--- config.mk ---
export PLATFORM = ihp-sg13g2
export DESIGN_NAME = beamform_trigger_core
export DESIGN_NICKNAME = d
export VERILOG_FILES = /design/src/rtl/beamform_trigger_core.sv
export SDC_FILE = /design/constraint.sdc
export NUM_CORES = 2
export LEC_CHECK = 0
export BUFFER_PORTS_ARGS = -buffer_cell sg13g2_buf_2
export CORE_MARGIN = 24
export CORE_UTILIZATION = 55
export DETAILED_ROUTE_END_ITERATION = 7
export GPL_TIMING_DRIVEN = 0
export PLACE_DENSITY = 0.73
export SYNTH_ARGS = -nofsm -noshare
export SYNTH_HDL_FRONTEND = slang
export SYNTH_SLANG_ARGS = --single-unit
--- constraint.sdc ---
create_clock -name clk_i -period 4 [get_ports clk_i]
set_clock_uncertainty 0.1 [all_clocks]
set_input_delay 0.4 -clock clk_i [delete_from_list [all_inputs] [get_ports clk_i]]
set_output_delay 0.4 -clock clk_i [all_outputs]
set_load 0.1 [all_outputs]
--- src/rtl/beamform_trigger_core.sv ---
// rtl/beamform_trigger_core.sv - delay-and-sum beam power trigger with staged thresholds
// Five-stage pipeline: capture/history, beam sums, squares, power, threshold compare.
module beamform_trigger_core #(
  parameter int NBEAMS = 2,
  parameter int NSAMP = 8,
  parameter logic [NBEAMS*8*4-1:0] BEAM_DELAYS = '0,
  localparam int NCHAN = 8,
  localparam int AGC_BITS = 5
) (
  input  logic                                  clk_i,
  input  logic                                  rst_ni,
  input  logic [NCHAN-1:0][AGC_BITS*NSAMP-1:0]  data_i,
  input  logic [35:0]                           thresh_i,
  input  logic [1:0]                            thresh_wr_i,
  input  logic [1:0]                            thresh_update_i,
  output logic [1:0][NBEAMS-1:0]                trigger_o
);

  localparam int WORD_W = AGC_BITS * NSAMP;
  // Enough previous words that a 15-sample delay never reaches past the window.
  localparam int NHIST = (15 + NSAMP - 1) / NSAMP;
  localparam int WIN_W = (NHIST + 1) * WORD_W;

  logic [NCHAN-1:0][WORD_W-1:0]             cur_q;
  logic [NHIST-1:0][NCHAN-1:0][WORD_W-1:0]  hist_q;
  logic [NCHAN-1:0][WIN_W-1:0]              win;
  logic [NBEAMS-1:0][NSAMP-1:0][7:0]        beam_d, beam_q;
  logic [NBEAMS-1:0][NSAMP-1:0][14:0]       sq_d, sq_q;
  logic [NBEAMS-1:0][17:0]                  pwr_d, pwr_q;
  logic [1:0][NBEAMS-1:0][17:0]             stage_q, active_q;
  logic [1:0][NBEAMS-1:0]                   trig_d;

  function automatic int beam_delay(int b, int c);
    return int'(BEAM_DELAYS[(b*8+c)*4 +: 4]);
  endfunction

  // Window per channel: oldest history word in the low slot, current word on top.
  for (genvar c = 0; c < NCHAN; c++) begin : g_win
    assign win[c][NHIST*WORD_W +: WORD_W] = cur_q[c];
    for (genvar h = 0; h < NHIST; h++) begin : g_hist
      assign win[c][(NHIST-1-h)*WORD_W +: WORD_W] = hist_q[h][c];
    end
  end

  always_comb begin
    int idx;
    idx = 0;
    beam_d = '0;
    for (int b = 0; b < NBEAMS; b++) begin
      for (int s = 0; s < NSAMP; s++) begin
        for (int c = 0; c < NCHAN; c++) begin
          idx = NHIST*NSAMP + s - beam_delay(b, c);
          beam_d[b][s] = beam_d[b][s] +
            {{(8-AGC_BITS){win[c][idx*AGC_BITS + AGC_BITS-1]}}, win[c][idx*AGC_BITS +: AGC_BITS]};
        end
      end
    end
  end

  // Squaring the magnitude keeps the multiplier unsigned; |-128| fits in 8 bits.
  always_comb begin
    logic [7:0] mag;
    mag = '0;
    sq_d = '0;
    for (int b = 0; b < NBEAMS; b++) begin
      for (int s = 0; s < NSAMP; s++) begin
        mag = beam_q[b][s][7] ? (~beam_q[b][s] + 8'd1) : beam_q[b][s];
        sq_d[b][s] = 15'(mag) * 15'(mag);
      end
    end
  end

  always_comb begin
    pwr_d = '0;
    for (int b = 0; b < NBEAMS; b++) begin
      for (int s = 0; s < NSAMP; s++) begin
        pwr_d[b] = pwr_d[b] + 18'(sq_q[b][s]);
      end
    end
  end

  always_comb begin
    trig_d = '0;
    for (int k = 0; k < 2; k++) begin
      for (int b = 0; b < NBEAMS; b++) begin
        trig_d[k][b] = pwr_q[b] > active_q[k][b];
      end
    end
  end

  always_ff @(posedge clk_i or negedge rst_ni) begin
    if (!rst_ni) begin
      cur_q     <= '0;
      hist_q    <= '0;
      beam_q    <= '0;
      sq_q      <= '0;
      pwr_q     <= '0;
      trigger_o <= '0;
    end else begin
      cur_q     <= data_i;
      hist_q[0] <= cur_q;
      for (int h = 1; h < NHIST; h++) begin
        hist_q[h] <= hist_q[h-1];
      end
      beam_q    <= beam_d;
      sq_q      <= sq_d;
      pwr_q     <= pwr_d;
      trigger_o <= trig_d;
    end
  end

  // Update samples the pre-shift staging value when a write lands in the same cycle.
  always_ff @(posedge clk_i or negedge rst_ni) begin
    if (!rst_ni) begin
      stage_q  <= {(2*NBEAMS){18'h3FFFF}};
      active_q <= {(2*NBEAMS){18'h3FFFF}};
    end else begin
      for (int k = 0; k < 2; k++) begin
        if (thresh_update_i[k]) begin
          active_q[k] <= stage_q[k];
        end
        if (thresh_wr_i[k]) begin
          stage_q[k][0] <= thresh_i[18*k +: 18];
          for (int b = 1; b < NBEAMS; b++) begin
            stage_q[k][b] <= stage_q[k][b-1];
          end
        end
      end
    end
  end

endmodule

== After elaboration in Yosys (flattened, before gate mapping) ==
Cells that the tools add are included.

* Output and inout bits: 4
* Latch bits: 0
* Flip-flop bits (word level): 670
* Word-level logic and storage cells: 134
* Input bits: 362
* Memory bits (read-only): 0
* RAM bits: 0
* Memories: 0

* Divide/modulo/power cells: 0
* Shift operators: 0
* Magnitude comparators: 4
* Reduce and logical (&&, ||, !) cells: 0
* Equal/unequal tests: 0
* Bitwise operators: 8
* Add/subtract/negate cells: 71
* Muxes and demuxes: 8
* $mul: 8

{| class="wikitable"
|+ Operator list
! cell !! count
|-
| $add 8x8->8 || 32
|-
| $mul 8x8->15 || 8
|-
| $add 18x15->18 || 4
|-
| $gt 18x18->1 || 4
|-
| $add 7x5->8 || 8
|-
| $add 8x1->8 const B || 8
|-
| $mux 8 || 8
|-
| $not 8->8 || 8
|-
| $add 6x5->7 || 8
|-
| $add 5x5->6 || 8
|-
| $add 17x15->18 || 1
|-
| $add 16x15->17 || 1
|-
| $add 15x15->16 || 1
|}

== Logic depth before layout (Yosys ltp) ==
* Word-level depth: 7
* Mapped depth: 23
* Depth with buffers taken out: 16

== Worst setup path before layout ==
OpenSTA, ideal clock, no wires.

* Path kind: reg-to-reg
* Start point: register sq_q[0] (netlist name)
* End point: register pwr_q[34] (netlist name)
* Setup time: 0.127 ns
* Slack: 1.265 ns
* Stages on the path, launching flop included: 23
* Data required time: 3.773 ns
* Path buffers: 6
* Clock period less this slack: 2.735 ns
* Arrival time: 2.508 ns
* Path through: dfrbpq_1 > buf_1 > xor2_1 > xnor2_1 > xnor2_1 > o21ai_1 > nor3_1 > buf_2 > a22oi_1 > a221oi_1 > buf_1 > nand3_1 > a221oi_1 > nand2b_2 > buf_8 > a221oi_1 > buf_2 > o21ai_1 > nand3_1 > buf_1 > mux2_1 > nand4_1 > xor2_1

{| class="wikitable"
|+ RTL lines
! element !! RTL line !! text
|-
| end signal: assignment || 107 || <nowiki>pwr_q <= pwr_d;</nowiki>
|-
| end: declaration || 29 || <nowiki>logic [NBEAMS-1:0][17:0] pwr_d, pwr_q;</nowiki>
|}

==> summary.md <==
| Metric | Value |
|---|---|
| Final estimated routing congestion in global placement | 0.518 |
| Tap cells | 0 |
| Post-route DRC | 0 |
| Placed Area | approximately 0.087 mm² |
| FF-to-FF path depth | 23 |
| CP endpoint kind | register |
| Final Max Slew Viols | 0 |
| Initial antenna violation count | 1 |
| WS Path Type | register to register |
| RSZ-0062 raised after global routing | false |
| Clk Latency, worst-skew pair | 0.36 ns |
| Min Tclk post-route | roughly 3.5 ns |
| CP bufs+invs | 8 |
| Final setup violation count | 0 |
| Combinational family with the most area after synthesis | simple AND/OR/NAND/NOR gates |
| Area Overhead vs Synth | 19.0% |
| Failing checks | fanout limit |
| XOR/XNOR Fraction of Synth Area | 0.172 |
| Crit path max fanout | 8 |
| Hpwl dp | approximately 120,000 µm |
| Root Buffer Master | buf_16 |
| CTS tree | done |
| CP max stage delay | about 0.24 ns |
| Vias per cell | approximately 6 |
| Max-Cap Viols | 0 |
| DIE WIDTH | between 400 and 500 µm |
| Final global-route overflow total | 0 |
| Simple-gate share of the synthesized area | 0.182 |
| Worst hold path class | register to register |
| WL final | 165,000 µm |
| Cell Area, Synth | between 0.08 and 0.09 mm² |
| Fmax | around 0.28 GHz |
| Placeable Area | 0.148 mm² |
| Mux cell area share after synthesis | 0.0356 |
| Crit. path cell count | 23 |
| First-pass GRT wire length | roughly 260,000 µm |
| Vias in the first global route | 40,123 |
| Slew of the pin with the lowest slew margin | around 0.36 ns |
| Row count | 101 |
| Period utilisation layout | 0.883 |
| CP arrival | around 3.6 ns |
| DRT iter0 DRCs | roughly 2,500 |
| Critical path cell sequence | buf_1 > buf_2 > buf_1 > o21ai_1 > a221oi_1 > o21ai_1 > nor3_1 > buf_2 > a22oi_1 > a221oi_1 > buf_1 > nand3_1 > a221oi_1 > nand2b_2 > buf_8 > a221oi_1 > buf_2 > o21ai_1 > nand3_1 > buf_1 > mux2_1 > nand4_1 > xor2_1 |
| DR pass1 iterations | 5 |
| Sequential-to-total area share from yosys stat | 0.395 |
| Clock slew at reported path FFs | roughly 0.03 ns |
| Highest-delay cell along the critical path | dfrbpq_1 |
| Synth Warn # | 1 |
| Yosys reg bits | ~660 |
| Final WS setup | about 0.47 ns |
| Syn Inst Count | about 5,600 |
| Cell Count, Final, Fillers Out | 6,691 |
| Remaining antenna violation count after routing | 0 |
| Via count | about 41,000 |
| CP top delay family | buffers and inverters |
| GRT Total Usage | 0.110 |
| Die area | roughly 0.19 mm² |
| Hold Vio Cnt, Final | 0 |
| Relative slew margins | 0.856 |
| CTS Sinks | 662 |
| Status | complete, but fails checks |
| Pre-CTS WS | about 0.56 ns |
| Hold path cells | 0 |
| Fin nets | slightly above 7,000 |
| I/O Pins | about 370 |
| Critical Path Source Type | register |
| DP Cell Count | 6,256 |
| Initial Util | 0.557 |
| Port buffer count | about 360 |
| Wire per inst | ~25 µm |
| Cell variety after synth | 35 |
| Compound-gate portion of the synthesized area | 0.157 |
| Fin area | ~0.098 mm² |
| Largest net degree at the start of global routing | 17 |
| Total CTS buffers | 100 |
| Clock Path Buffers | 3 |
| Die height | ~430 µm |
| Mean Syn Cell Area | 14.6 µm² |
| Layout cell share with drive strength beyond 1 | 0.0743 |
| Syn Nets | ~6,000 |
| Max-fanout violation count | 1 |
| H-tree levels | 4 |
| Required time worst endpoint | 4.08 ns |
==> cell type report <==
type | instances | area (µm²)
multi-input cells | 4256 | 44900
clock buffers | 113 | 5130
inverters | 197 | 1070
flip-flops and latches | 662 | 32400
fillers | 7020 | 49700
repair buffers | 950 | 10500
diodes | 1 | 5.44
plain buffers | 511 | 3770
clock inverters | 1 | 7.26
==> layout by cell type, fill, tap and decap left out, types with 13 or more instances in the layout <==
cell,n
a21o_1,123
a21oi_1,438
a221oi_1,76
a22oi_1,135
and2_1,85
and3_1,13
buf_1,764
buf_16,113
buf_2,373
dfrbpq_1,662
dlygate4sd3_1,320
inv_1,197
mux2_1,159
nand2_1,444
nand2b_1,133
nand3_1,109
nand3b_1,24
nand4_1,30
nor2_1,639
nor2b_1,92
nor3_1,113
nor4_1,34
o21ai_1,531
or2_1,75
or3_1,17
xnor2_1,746
xor2_1,225
==> synthesized netlist by cell type <==
cell	count	area share
xnor2_1	746	0.13
dfrbpq_1	662	0.39
nor2_1	639	0.056
o21ai_1	531	0.059
buf_1	495	0.044
nand2_1	444	0.039
a21oi_1	438	0.048
xor2_1	225	0.040
inv_1	197	0.013
mux2_1	159	0.035
a22oi_1	135	0.018
nand2b_1	133	0.015
a21o_1	123	0.019
nor3_1	113	0.012
nand3_1	109	0.012
nor2b_1	92	0.010
and2_1	85	0.0094
a221oi_1	76	0.013
or2_1	75	0.0083
nor4_1	34	0.0045
nand4_1	30	0.0040
nand3b_1	24	0.0037
or3_1	17	0.0026
and3_1	13	0.0020
buf_2	12	0.0013
or4_1	5	0.00088
and4_1	3	0.00053
buf_4	3	0.00053
nor4_2	2	0.00053
a21o_2	1	0.00018
buf_8	1	0.00029
mux4_1	1	0.00046
nand2b_2	1	0.00018
nor2_2	1	0.00013
nor3_2	1	0.00020
==> stage by stage <==
| step | utilization | TNS, ns | hold slack, ns |
|---|---|---|---|
| 2_1_floorplan | - | 0 | 0.0911 |
| 3_3_place_gp | 0.579 | -2888.28 | 0.0940 |
| 3_5_place_dp | 0.593 | 0 | 0.0953 |
| 4_1_cts | 0.663 | 0 | 0.0602 |
| 5_1_grt | 0.663 | 0 | 0.0186 |
| 6_report | 0.663 | 0 | 0.0989 |
==> kinds of logic after synthesis <==
group,Yosys count
compound gates,1304
xor+xnor,971
buf+inv,708
flops,662
mux,160
simple gates,1821
==> worst reg2reg max path: stages, from the launching register on <==
cell      delay (ns)
dfrbpq_1        0.24
buf_1           0.15
buf_2           0.11
buf_1           0.17
o21ai_1         0.11
a221oi_1        0.17
o21ai_1         0.11
nor3_1          0.10
buf_2           0.16
a22oi_1         0.10
a221oi_1        0.17
buf_1           0.14
nand3_1         0.14
a221oi_1        0.16
nand2b_2        0.14
buf_8           0.08
a221oi_1        0.07
buf_2           0.12
o21ai_1         0.16
nand3_1         0.11
buf_1           0.13
mux2_1          0.15
nand4_1         0.11
xor2_1          0.19
==> state kept, by name, summed over array words and instances, names as in the netlist <==
| signal | count |
|---|---|
| sq_q | 112 |
| active_q | 72 |
| stage_q | 72 |
| trigger_o | 4 |
| beam_q | 64 |
| pwr_q | 18 |
| cur_q | 320 |
==> path summary, 6_finish.rpt <==
| check | from | end | slack, ns |
|---|---|---|---|
| setup / recovery | sq_q[150] | pwr_q[34] | 0.47 |
| hold / removal | beam_q[64] | sq_q[0] | 0.1 |
| setup reg to reg | sq_q[150] | pwr_q[34] | 0.47 |
| hold reg to reg | beam_q[64] | sq_q[0] | 0.1 |
| max in group asynchronous | rst_ni | sq_q[171] | 1.83 |
| min in group asynchronous | rst_ni | cur_q[81] | 0.85 |
==> layer usage <==
metal   global-route usage  vias up  wire length, µm
Metal1                   -    21312                -
Metal2               0.290    18490            91500
Metal3               0.163     1104            66600
Metal4             0.00171        7             6630
Metal5                   0        -               24
==> repair_timing <==
item,in CTS,in global routing
endpoints found under the hold margin,320,0
hold buffers,320,0
gates resized for setup,0,0
setup buffers,0,0
Power is not shown: default switching activity piles up to over one toggle a cycle in this logic, so the estimate is an artifact.
